`src/rtl/led_pattern_sequencer.sv`:
```
// LED pattern sequencer: steps an OFF/BLINK/CHASE/BOUNCE pattern on each rising edge of blink_in.
// Optional define LED_SEQ_SYNC_EN inserts a 2-flop synchronizer ahead of edge detection.
//
// state          | meaning
// ST_IDLE        | mode 0, LEDs held off
// ST_BLINK       | mode 1, all LEDs toggle each step
// ST_CHASE       | mode 2, single lit LED rotates left
// ST_BOUNCE_UP   | mode 3, lit LED moving toward the MSB
// ST_BOUNCE_DOWN | mode 3, lit LED moving toward the LSB
module led_pattern_sequencer #(
  parameter int LED_COUNT = 8
) (
  input  logic                 clock_in,
  input  logic                 reset_in,
  input  logic                 blink_in,
  input  logic [1:0]           mode_in,
  output logic [LED_COUNT-1:0] led_out,
  output logic                 step_pulse_out,
  output logic [7:0]           step_count_out
);

  typedef enum logic [2:0] {
    ST_IDLE,
    ST_BLINK,
    ST_CHASE,
    ST_BOUNCE_UP,
    ST_BOUNCE_DOWN
  } state_t;

  localparam logic [LED_COUNT-1:0] LedOne = {{(LED_COUNT-1){1'b0}}, 1'b1};

  state_t                 state_q;
  logic [LED_COUNT-1:0]   led_q;
  logic                   step_pulse_q;
  logic [7:0]             step_count_q;
  logic                   blink_s;
  logic                   sample_q;
  logic                   blink_d_q;
  logic                   step;
  logic [1:0]             cur_mode;
  logic [LED_COUNT-1:0]   rot_left_d;
  logic [LED_COUNT-1:0]   shl_d;
  logic [LED_COUNT-1:0]   shr_d;

`ifdef LED_SEQ_SYNC_EN
  logic sync1_q;
  logic sync2_q;

  always_ff @(posedge clock_in) begin
    if (reset_in) begin
      sync1_q <= 1'b1;
      sync2_q <= 1'b1;
    end else begin
      sync1_q <= blink_in;
      sync2_q <= sync1_q;
    end
  end

  assign blink_s = sync2_q;
`else
  assign blink_s = blink_in;
`endif

  // Both sample flops reset high so a level already high at release never steps.
  always_ff @(posedge clock_in) begin
    if (reset_in) begin
      sample_q  <= 1'b1;
      blink_d_q <= 1'b1;
    end else begin
      sample_q  <= blink_s;
      blink_d_q <= sample_q;
    end
  end

  assign step = sample_q & ~blink_d_q;

  always_comb begin
    cur_mode = 2'd0;
    case (state_q)
      ST_IDLE:        cur_mode = 2'd0;
      ST_BLINK:       cur_mode = 2'd1;
      ST_CHASE:       cur_mode = 2'd2;
      ST_BOUNCE_UP:   cur_mode = 2'd3;
      ST_BOUNCE_DOWN: cur_mode = 2'd3;
      default:        cur_mode = 2'd0;
    endcase
  end

  assign rot_left_d = {led_q[LED_COUNT-2:0], led_q[LED_COUNT-1]};
  assign shl_d      = led_q << 1;
  assign shr_d      = led_q >> 1;

  always_ff @(posedge clock_in) begin
    if (reset_in) begin
      state_q      <= ST_IDLE;
      led_q        <= '0;
      step_pulse_q <= 1'b0;
      step_count_q <= 8'd0;
    end else begin
      step_pulse_q <= step;
      if (step) begin
        step_count_q <= step_count_q + 8'd1;
        if (mode_in != cur_mode) begin
          case (mode_in)
            2'd0: begin state_q <= ST_IDLE;      led_q <= '0;     end
            2'd1: begin state_q <= ST_BLINK;     led_q <= '1;     end
            2'd2: begin state_q <= ST_CHASE;     led_q <= LedOne; end
            2'd3: begin state_q <= ST_BOUNCE_UP; led_q <= LedOne; end
            default: begin state_q <= ST_IDLE;   led_q <= '0;     end
          endcase
        end else begin
          case (state_q)
            ST_IDLE:  led_q <= '0;
            ST_BLINK: led_q <= ~led_q;
            ST_CHASE: led_q <= rot_left_d;
            ST_BOUNCE_UP: begin
              if (led_q[LED_COUNT-1]) begin
                led_q   <= shr_d;
                state_q <= ST_BOUNCE_DOWN;
              end else begin
                led_q <= shl_d;
              end
            end
            ST_BOUNCE_DOWN: begin
              if (led_q[0]) begin
                led_q   <= shl_d;
                state_q <= ST_BOUNCE_UP;
              end else begin
                led_q <= shr_d;
              end
            end
            default: begin
              state_q <= ST_IDLE;
              led_q   <= '0;
            end
          endcase
        end
      end
    end
  end

  assign led_out        = led_q;
  assign step_pulse_out = step_pulse_q;
  assign step_count_out = step_count_q;

endmodule

```
`config.mk`:
```
export PLATFORM = ihp-sg13g2
export DESIGN_NAME = led_pattern_sequencer
export DESIGN_NICKNAME = d
export VERILOG_FILES = /design/src/rtl/led_pattern_sequencer.sv
export SDC_FILE = /design/constraint.sdc
export NUM_CORES = 1
export LEC_CHECK = 0
export BUFFER_PORTS_ARGS = -buffer_cell sg13g2_buf_4
export CAP_MARGIN = 30
export CORE_AREA = 20 20 86 89
export CTS_CLUSTER_DIAMETER = 80
export DETAILED_ROUTE_END_ITERATION = 16
export DIE_AREA = 0 0 106 109
export PLACE_DENSITY_LB_ADDON = 0.2
export SYNTH_ARGS = -nofsm -noshare
export SYNTH_HDL_FRONTEND = slang
export SYNTH_SLANG_ARGS = --single-unit
```
`constraint.sdc`:
```
create_clock -name clock_in -period 2.15 [get_ports clock_in]
set_input_delay 0.3225 -clock clock_in [delete_from_list [all_inputs] [get_ports clock_in]]
set_output_delay 0.3225 -clock clock_in [all_outputs]
set_load 0.01 [all_outputs]
```
==> impl_metrics.env, run 1 <==
export IMPL_cts_root_buffer_cell="sg13g2_buf_2"
export IMPL_via_count=1378
export IMPL_p_int_mw=0.636
export IMPL_power_switching_mw=0.139
export IMPL_drive_above_1_share_pct=14.7
export IMPL_report_final_hold_viol_count=0
export IMPL_layout_filler_cells=211
export IMPL_ff2ff_path_depth=7
export IMPL_synth_avg_cell_area_sq_um=15.1
export IMPL_max_cap_violations=0
export IMPL_clk_latency_ns=0.20
export IMPL_cts_path_max_buffers=2
export IMPL_comb_power_share_pct=8.9
export IMPL_synthCells=167
export IMPL_placed_cells_incl_taps=211
export IMPL_slew_viol_final=0
export IMPL_leakage_nw=92.1
export IMPL_tapcell_inserted=0
export IMPL_cp_max_fo=7
export IMPL_tritoncts_num_sinks=22
export IMPL_timing_critical_path_to_type="flop"
export IMPL_dr_pass1_iters=4
export IMPL_die_h_um=109
export IMPL_setup_worst_path_start_class="flop"
export IMPL_routed_wl_um=4830
export IMPL_grt_pass1_vias=1352
export IMPL_vdd_drop_max_mv=1.97
export IMPL_track_usage_pct=6.13
export IMPL_cts_hold_buffers_added=0
export IMPL_drt_metal2_wl_um=2320
export IMPL_count_of_different_cell_masters_after_synthesis=30
export IMPL_worstMarginPinSlew_ns=0.242
export IMPL_swShare_pct=17.9
export IMPL_routed_wl_metal4_um=427
export IMPL_post_dp_cell_area_sq_um=2920
export IMPL_path_class="flop to flop"
export IMPL_layout_cell_area_non_filler_sq_um=2970
export IMPL_cts_tree="done"
export IMPL_status="finished, final reports clean"
export IMPL_power_share_clock_pct=17.8
export IMPL_tritoncts_num_buffers=5
export IMPL_gpl_final_weighted_congestion=0.506
export IMPL_rows=17
export IMPL_grt_remaining_overflow=0
export IMPL_clock_fmax_ghz=0.638
export IMPL_synth_yosys_seq_area_share_pct=42.8
export IMPL_place_detailed_hpwl_um=3800
export IMPL_powerDensity_nw_per_um2=261
export IMPL_critPathMaxStageDelay_ns=0.26
export IMPL_cts_resized=0
export IMPL_setup_repair_after_global_routing_missed_its_margin="no"
export IMPL_finish_cell_count_without_fillers=218
export IMPL_pin_count=22
export IMPL_final_period_minus_worst_setup_slack_ns=1.57
export IMPL_dp_worst_setup_slack_ns=0.675
export IMPL_grt_antenna_before_repair=0
export IMPL_std_cell_core_area_sq_um=4230
export IMPL_report_final_setup_viol=0
export IMPL_grt_max_degree=9
export IMPL_clkTransAtPathRegs_ns=0.07
export IMPL_die_width_um=106
export IMPL_drt_antenna_violating_nets=0
export IMPL_setup_ws_ns=0.583
export IMPL_fp_dieArea_sq_um=11600
export IMPL_mappedNetlistArea_sq_um=2520
export IMPL_worst_hold_path_num_cells=2
export IMPL_design_final_nets=223
export IMPL_grt_first_pass_wirelength_um=8070
export IMPL_p_seq_share_pct=73.3
export IMPL_post_layout_total_power_mw=0.775
export IMPL_dr_first_iter_drc_count=134
export IMPL_final_min_period_over_clock_period_pct=72.9
export IMPL_path_cells="buf_1, buf_1, nor2b_1, a21oi_2, a21oi_2, nor3_2, nor4_1"
export IMPL_fin_tns_setup_ns=0
export IMPL_critical_path_slowest_cell="sg13g2_dfrbpq_1"
export IMPL_drcViolationCount=0
export IMPL_ys_warn_count=1
export IMPL_number_of_max_fanout_violations_in_the_final_report=0
export IMPL_cp_data_required_time_ns=2.20
export IMPL_antenna_cells_inserted=0
export IMPL_relSlewSlack_pct=90.3
export IMPL_cts_htree_levels=2
export IMPL_synth_ff_latch_count=22
export IMPL_detail_route_wl_per_cell_um=22.2
export IMPL_port_buffers=21
export IMPL_metal3_wirelength_um=2080
export IMPL_postCtsSetupBuffers=0
export IMPL_finalClockSkew_ns=0.00867
export IMPL_worstHoldPathType="input port to flop"
export IMPL_initial_core_util_pct=59.6
export IMPL_worstPathArrival_ns=1.62
export IMPL_area_growth_syn_to_layout_pct=17.9
export IMPL_via_density_per_instance=6.32
## cell usage after synthesis
cell type / n / area, sq um
sg13g2_nor2_1: 23 / 167
sg13g2_dfrbpq_1: 22 / 1080
sg13g2_o21ai_1: 16 / 145
sg13g2_inv_1: 14 / 76.2
sg13g2_a21oi_1: 10 / 90.7
sg13g2_nor4_1: 9 / 98.0
sg13g2_nand3_1: 8 / 72.6
sg13g2_a221oi_1: 6 / 87.1
sg13g2_xor2_1: 6 / 87.1
sg13g2_nand2_1: 5 / 36.3
sg13g2_nand2b_1: 4 / 36.3
sg13g2_nor2b_1: 4 / 36.3
sg13g2_nor3_1: 4 / 36.3
sg13g2_a21o_1: 3 / 38.1
sg13g2_a22oi_1: 3 / 32.5
sg13g2_and2_1: 3 / 27.2
sg13g2_buf_2: 3 / 27.2
sg13g2_nand4_1: 3 / 32.7
sg13g2_xnor2_1: 3 / 43.5
sg13g2_a21oi_2: 2 / 29.0
sg13g2_and3_1: 2 / 25.4
sg13g2_buf_1: 2 / 14.5
sg13g2_buf_8: 2 / 47.2
sg13g2_nor2b_2: 2 / 25.4
sg13g2_nor3_2: 2 / 32.7
sg13g2_or2_1: 2 / 18.1
sg13g2_and4_1: 1 / 14.5
sg13g2_buf_16: 1 / 45.4
sg13g2_or3_1: 1 / 12.7
sg13g2_tiehi: 1 / 7.26
## kinds of logic (layout without fill, tap and decap cells)
logic type	after synthesis	after routing	synth area share (%)
DFF	22	22	42.8
xor gates and xnor gates	9	9	5.18
AOI/OAI and AO/OA	40	40	16.8
buffers and inverters	22	52	8.35
other	1	22	0.288
and+or+nand+nor	73	73	26.6
## registers in the layout, indices dropped and copies added (netlist names)
name            count
state_q             3
step_pulse_out      1
step_count_out      8
sample_q            1
blink_d_q           1
led_out             8
## power groups by stage
stage / registers [mW] / logic (mW) / clock network [mW]
floorplan: 0.577 / 0.0452 / 0
global placement: 0.578 / 0.0661 / 0
detailed placement: 0.579 / 0.0675 / 0
CTS: 0.568 / 0.0678 / 0.144
global route: 0.567 / 0.0761 / 0.160
finish: 0.568 / 0.0690 / 0.138
## cell usage in the layout, fill, tap and decap left out, types with 4 or more instances in the layout
cell,count
sg13g2_nor2b_1,4
sg13g2_nand2_1,5
sg13g2_inv_1,16
sg13g2_nor4_1,9
sg13g2_nor2_1,23
sg13g2_xor2_1,6
sg13g2_nand2b_1,4
sg13g2_tiehi,22
sg13g2_buf_4,21
sg13g2_a221oi_1,6
sg13g2_a21oi_1,10
sg13g2_buf_2,5
sg13g2_dfrbpq_1,22
sg13g2_nand3_1,8
sg13g2_buf_1,10
sg13g2_o21ai_1,16
sg13g2_nor3_1,4
## per-layer routing
layer	GRT usage [%]	part of all wire, %
Metal3	9.37	43
Metal4	0.654	8.8
Metal2	15.2	48
Metal5	0	0.31
## critical path: cells and delay by family (launching register included)
family	cells	cell delay (ns)
buf+inv	2	0.35
simple gates	3	0.52
flops	1	0.26
compound gates	2	0.29
## layout make-up
class | instances | area, sq um | area share (%)
timing repair buffer | 31 | 377 | 12.7
sequential | 22 | 1080 | 36.3
multi-input combinational | 122 | 1220 | 41.2
inverter | 14 | 76.2 | 2.56
clock buffer | 5 | 45.4 | 1.53
clock inverter | 2 | 10.9 | 0.366
tie | 22 | 160 | 5.37
## through the flow
step / hold slack [ns] / utilization (%)
2_1_floorplan: 0.299 / -
3_3_place_gp: 0.314 / 69.0
3_5_place_dp: 0.320 / 69.0
4_1_cts: 0.261 / 70.3
5_1_grt: 0.243 / 70.3
6_report: 0.266 / 70.3
## worst paths after layout
kind                           start                         to  slack (ns)
min                         reset_in    led_out[6]$_SDFFE_PP0P_        0.27
max          state_q[1]$_SDFFE_PP0P_    led_out[3]$_SDFFE_PP0P_        0.58
min reg2reg      sample_q$_SDFF_PP1_  step_pulse_out$_SDFF_PP0_        0.34
max reg2reg  state_q[1]$_SDFFE_PP0P_    led_out[3]$_SDFFE_PP0P_        0.58
(Power assumes the default switching activity.)
==> run 2: changes to the inputs <==
- CORE_AREA: 20 20 86 89 -> 20 20 91 94
- DIE_AREA: 0 0 106 109 -> 0 0 111 114
- clock period: 2.15 -> 1.43 ns (I/O delays scaled with it)
==> impl_metrics.env, run 2 (synthesis gave the netlist of run 1 again) <==
export IMPL_status="finished, final reports clean"
export IMPL_cp_max_fo=8
export IMPL_fin_tns_setup_ns=0
export IMPL_number_of_max_fanout_violations_in_the_final_report=0
export IMPL_grt_max_degree=9
export IMPL_worstPathArrival_ns=1.35
export IMPL_min_delay_worst_endpoint="step_count_out[7]$_SDFFE_PP0P_"
export IMPL_max_cap_violations=0
export IMPL_cts_path_max_buffers=2
export IMPL_layout_cells_most_common_list="26 x sg13g2_buf_4, 23 x sg13g2_nor2_1, 22 x sg13g2_dfrbpq_1, 22 x sg13g2_tiehi"
export IMPL_metal3_wirelength_um=2050
export IMPL_initial_core_util_pct=52.5
export IMPL_layout_cell_area_non_filler_sq_um=3020
export IMPL_post_dp_cell_area_sq_um=2930
export IMPL_area_growth_syn_to_layout_pct=19.7
export IMPL_grt_antenna_before_repair=0
export IMPL_drt_metal2_wl_um=2450
export IMPL_hold_path_startpoint="reset_in"
export IMPL_cp_data_required_time_ns=1.47
export IMPL_drt_antenna_violating_nets=0
export IMPL_worst_hold_path_num_cells=2
export IMPL_routed_wl_metal4_um=341
export IMPL_cts_resized=0
export IMPL_cts_root_buffer_cell="sg13g2_buf_4"
export IMPL_grt_first_pass_wirelength_um=7780
export IMPL_design_final_nets=225
export IMPL_place_detailed_hpwl_um=3810
export IMPL_cts_htree_levels=2
export IMPL_dr_first_iter_drc_count=109
export IMPL_timing_critical_path_to_type="flop"
export IMPL_final_period_minus_worst_setup_slack_ns=1.30
export IMPL_relSlewSlack_pct=90.8
export IMPL_report_final_setup_viol=0
export IMPL_ff2ff_path_depth=7
export IMPL_drcViolationCount=0
export IMPL_postLayoutCoreUtil_pct=62.8
export IMPL_clock_fmax_ghz=0.767
export IMPL_grt_pass1_vias=1264
export IMPL_reg2reg_slack_ns=0.13
export IMPL_leakage_nw=124
export IMPL_most_common_cell_after_layout_fill_and_taps_aside="sg13g2_buf_4"
export IMPL_via_density_per_instance=5.96
export IMPL_tritoncts_num_buffers=5
export IMPL_dr_pass1_iters=4
export IMPL_worstHoldPathType="input port to flop"
export IMPL_cts_tree="done"
export IMPL_vdd_drop_max_mv=5.43
export IMPL_finalClockSkew_ns=0.00253
export IMPL_r2r_start="state_q[1]$_SDFFE_PP0P_"
export IMPL_gpl_final_weighted_congestion=0.490
export IMPL_tritoncts_num_sinks=22
export IMPL_rows=18
export IMPL_cts_hold_buffers_added=0
export IMPL_drive_above_1_share_pct=15.0
export IMPL_setup_worst_path_start_class="flop"
export IMPL_die_width_um=111
export IMPL_antenna_cells_inserted=0
export IMPL_clkTransAtPathRegs_ns=0.04
export IMPL_layout_filler_cells=264
export IMPL_track_usage_pct=5.56
export IMPL_routed_wl_um=4840
export IMPL_tapcell_inserted=0
export IMPL_powerDensity_nw_per_um2=409
export IMPL_die_h_um=114
export IMPL_regToRegEndpoint="led_out[3]$_SDFFE_PP0P_"
export IMPL_worstMarginPinSlew_ns=0.231
export IMPL_via_count=1311
export IMPL_detail_route_wl_per_cell_um=22.0
export IMPL_std_cell_core_area_sq_um=4800
export IMPL_report_final_hold_viol_count=0
export IMPL_final_min_period_over_clock_period_pct=91.2
export IMPL_postCtsSetupBuffers=0
export IMPL_path_class="flop to flop"
export IMPL_pin_count=22
export IMPL_grt_remaining_overflow=0
export IMPL_setup_repair_after_global_routing_missed_its_margin="no"
export IMPL_port_buffers=21
export IMPL_slew_viol_final=0
export IMPL_fp_dieArea_sq_um=12700
export IMPL_clk_latency_ns=0.19
-- run 2: critical path, cell delays in order (launching register included) --
cell             delay [ns]
sg13g2_dfrbpq_1        0.22
sg13g2_buf_1           0.16
sg13g2_buf_2           0.14
sg13g2_and3_1          0.14
sg13g2_a22oi_1         0.15
sg13g2_o21ai_1         0.12
sg13g2_nor4_1          0.06
sg13g2_nor4_1          0.16
-- run 2: final cells by class --
class / count / area [sq um] / share of cell area (%)
tie: 22 / 160 / 5.29
sequential: 22 / 1080 / 35.7
inverter: 14 / 76.2 / 2.53
timing repair buffer: 33 / 394 / 13.1
multi-input combinational: 122 / 1220 / 40.6
clock inverter: 2 / 10.9 / 0.361
clock buffer: 5 / 72.6 / 2.41
-- run 2: how the worst max path moves through the flow --
| stage | start | end | depth (start not counted) |
|---|---|---|---|
| after global routing | state_q[0]$_SDFFE_PP0P_ | led_out[3]$_SDFFE_PP0P_ | 6 |
| after floorplan | state_q[1]$_SDFFE_PP0P_ | state_q[1]$_SDFFE_PP0P_ | 6 |
| final | state_q[1]$_SDFFE_PP0P_ | led_out[3]$_SDFFE_PP0P_ | 7 |
| after global placement | state_q[1]$_SDFFE_PP0P_ | led_out[3]$_SDFFE_PP0P_ | 7 |
| after CTS | state_q[1]$_SDFFE_PP0P_ | led_out[3]$_SDFFE_PP0P_ | 7 |
| after detailed placement | state_q[1]$_SDFFE_PP0P_ | led_out[3]$_SDFFE_PP0P_ | 7 |
-- run 2: where the power goes --
group	switching [mW]	internal, mW	total (mW)
logic	0.0630	0.0422	0.105
registers	0.0129	0.846	0.859
clock network	0.136	0.133	0.270
total	0.212	1.02	1.23
-- run 2: stage by stage --
step / std cells / setup WS, ns / power, mW / hold WS (ns)
after floorplan: 188 / 0.408 / 0.935 / 0.299
after global placement: 213 / 0.207 / 0.970 / 0.311
after detailed placement: 213 / 0.133 / 0.972 / 0.338
after CTS: 220 / 0.107 / 1.24 / 0.167
after global routing: 220 / 0.0157 / 1.28 / 0.165
final: 220 / 0.125 / 1.23 / 0.174
-- run 2: layer usage --
layer / global-route usage (%) / part of all wire, % / up-vias
Metal5: 0 / 0 / -
Metal3: 8.29 / 42 / 63
Metal4: 0.0786 / 7.0 / 0
Metal1: - / - / 682
Metal2: 14.9 / 51 / 566
==> run 3: changes to the inputs <==
- CORE_AREA: 20 20 91 94 -> 20 20 88 91
- CTS_CLUSTER_SIZE: not set -> 5
- DIE_AREA: 0 0 111 114 -> 0 0 108 111
- clock period: 1.43 -> 1.5 ns (I/O delays scaled with it)
==> impl_metrics.env, run 3 (synthesis gave the netlist of run 1 again) <==
export IMPL_status="finished, final reports clean"
export IMPL_drcViolationCount=0
export IMPL_relSlewSlack_pct=90.6
export IMPL_worstMarginPinSlew_ns=0.236
export IMPL_r2r_start="state_q[2]$_SDFFE_PP0P_"
export IMPL_layout_cells_most_common_list="23 x sg13g2_nor2_1, 22 x sg13g2_dfrbpq_1, 22 x sg13g2_tiehi"
export IMPL_final_min_period_over_clock_period_pct=86.9
export IMPL_p_int_mw=0.912
export IMPL_setup_worst_path_start_class="flop"
export IMPL_powerDensity_nw_per_um2=371
export IMPL_slew_viol_final=0
export IMPL_clock_fmax_ghz=0.767
export IMPL_most_common_cell_after_layout_fill_and_taps_aside="sg13g2_nor2_1"
export IMPL_via_count=1321
export IMPL_report_final_hold_viol_count=0
export IMPL_rows=18
export IMPL_grt_first_pass_wirelength_um=8200
export IMPL_seqCellArea_sq_um=1080
export IMPL_die_h_um=111
export IMPL_cp_max_fo=7
export IMPL_cp_data_required_time_ns=1.55
export IMPL_place_detailed_hpwl_um=3720
export IMPL_critical_path_slowest_cell="sg13g2_dfrbpq_1"
export IMPL_power_share_clock_pct=17.8
export IMPL_via_density_per_instance=6.00
export IMPL_cts_root_buffer_cell="sg13g2_buf_2"
export IMPL_finalClockSkew_ns=0.0147
export IMPL_grt_pass1_vias=1370
export IMPL_regToRegEndpoint="led_out[4]$_SDFFE_PP0P_"
export IMPL_worstHoldPathType="input port to flop"
export IMPL_cts_hold_buffers_added=0
export IMPL_antenna_cells_inserted=0
export IMPL_grt_remaining_overflow=0
export IMPL_gpl_final_weighted_congestion=0.491
export IMPL_port_buffers=21
export IMPL_critical_path_startpoint="state_q[2]$_SDFFE_PP0P_"
export IMPL_leakage_nw=112
export IMPL_worst_hold_path_num_cells=2
export IMPL_postCtsSetupBuffers=0
export IMPL_drt_antenna_violating_nets=0
export IMPL_tapcell_inserted=0
export IMPL_drive_above_1_share_pct=14.5
export IMPL_path_cells="buf_1, nor2b_2, a221oi_1, a21oi_2, nor3_2, nor4_1"
export IMPL_cts_resized=0
export IMPL_dr_pass1_iters=4
export IMPL_worstPathArrival_ns=1.35
export IMPL_die_width_um=108
export IMPL_reg2reg_slack_ns=0.20
export IMPL_cts_tree="done"
export IMPL_ff2ff_path_depth=6
export IMPL_final_period_minus_worst_setup_slack_ns=1.30
export IMPL_path_class="flop to flop"
export IMPL_swShare_pct=17.8
export IMPL_cts_htree_levels=2
export IMPL_max_cap_violations=0
export IMPL_routed_wl_um=4750
export IMPL_fp_dieArea_sq_um=12000
export IMPL_fin_tns_setup_ns=0
export IMPL_multiInputGateArea_sq_um=1220
export IMPL_fin_hold_ws_ns=0.167
export IMPL_p_seq_share_pct=73.3
export IMPL_setup_repair_after_global_routing_missed_its_margin="no"
export IMPL_design_final_nets=225
export IMPL_vdd_drop_max_mv=3.28
export IMPL_clkTransAtPathRegs_ns=0.08
export IMPL_grt_max_degree=9
export IMPL_comb_power_share_pct=8.9
export IMPL_track_usage_pct=6.05
export IMPL_cts_path_max_buffers=2
export IMPL_std_cell_core_area_sq_um=4600
export IMPL_number_of_max_fanout_violations_in_the_final_report=0
export IMPL_area_growth_syn_to_layout_pct=18.5
export IMPL_critPathMaxStageDelay_ns=0.22
export IMPL_detail_route_wl_per_cell_um=21.6
export IMPL_placed_cells_incl_taps=213
export IMPL_timing_critical_path_to_type="flop"
export IMPL_report_final_setup_viol=0
export IMPL_finish_cell_count_without_fillers=220
export IMPL_clk_latency_ns=0.20
export IMPL_worst_setup_path_endpoint="led_out[4]$_SDFFE_PP0P_"
export IMPL_power_switching_mw=0.197
export IMPL_layout_filler_cells=257
export IMPL_grt_antenna_before_repair=0
export IMPL_tritoncts_num_buffers=5
export IMPL_initial_core_util_pct=54.7
export IMPL_tritoncts_num_sinks=22
export IMPL_pin_count=22
export IMPL_dr_first_iter_drc_count=102
[run 3: per-stage QoR]
stage | power (mW) | utilization, % | setup WS (ns) | instance area [sq um]
2_1_floorplan | 0.892 | - | 0.478 | 2670
3_3_place_gp | 0.923 | 63.6 | 0.297 | 2930
3_5_place_dp | 0.925 | 63.6 | 0.267 | 2930
4_1_cts | 1.11 | 64.9 | 0.229 | 2990
5_1_grt | 1.15 | 64.9 | 0.0790 | 2990
6_report | 1.11 | 64.9 | 0.196 | 2990
[run 3: final cells by class]
type	instances	share of cell area [%]
Clock inverter	2	0.365
Timing Repair Buffer	33	13.1
Inverter	14	2.55
Multi-Input combinational cell	122	41.0
Clock buffer	5	1.52
Sequential cell	22	36.1
Tie cell	22	5.35
[run 3: power by group through the flow]
stage | Combinational, mW | Clock [mW] | Sequential (mW)
2_1_floorplan | 0.0648 | 0 | 0.827
3_3_place_gp | 0.0950 | 0 | 0.828
3_5_place_dp | 0.0967 | 0 | 0.828
4_1_cts | 0.0972 | 0.205 | 0.813
5_1_grt | 0.111 | 0.230 | 0.812
6_report | 0.0981 | 0.198 | 0.813
[run 3: worst min path at each step]
stage / startpoint / endpoint / slack (ns)
2_1_floorplan: sample_q$_SDFF_PP1_ / blink_d_q$_SDFF_PP1_ / 0.30
3_3_place_gp: sample_q$_SDFF_PP1_ / blink_d_q$_SDFF_PP1_ / 0.31
3_5_place_dp: sample_q$_SDFF_PP1_ / blink_d_q$_SDFF_PP1_ / 0.32
4_1_cts: reset_in / led_out[0]$_SDFFE_PP0P_ / 0.16
5_1_grt: reset_in / led_out[0]$_SDFFE_PP0P_ / 0.15
6_report: reset_in / led_out[0]$_SDFFE_PP0P_ / 0.17
[run 3: layer usage]
layer	up-vias	GRT usage, %	wire length, um
Metal1	684	-	-
Metal2	582	17.1	2480
Metal3	52	8.37	2000
Metal4	3	0.0822	257
Metal5	-	0	16
[run 3: worst max-delay path: cells and delay by family, from the launching register on]
kind,cells,cell delay (ns)
DFF,1,0.22
and+or+nand+nor,3,0.47
buffers and inverters,1,0.14
AOI/OAI and AO/OA,2,0.33
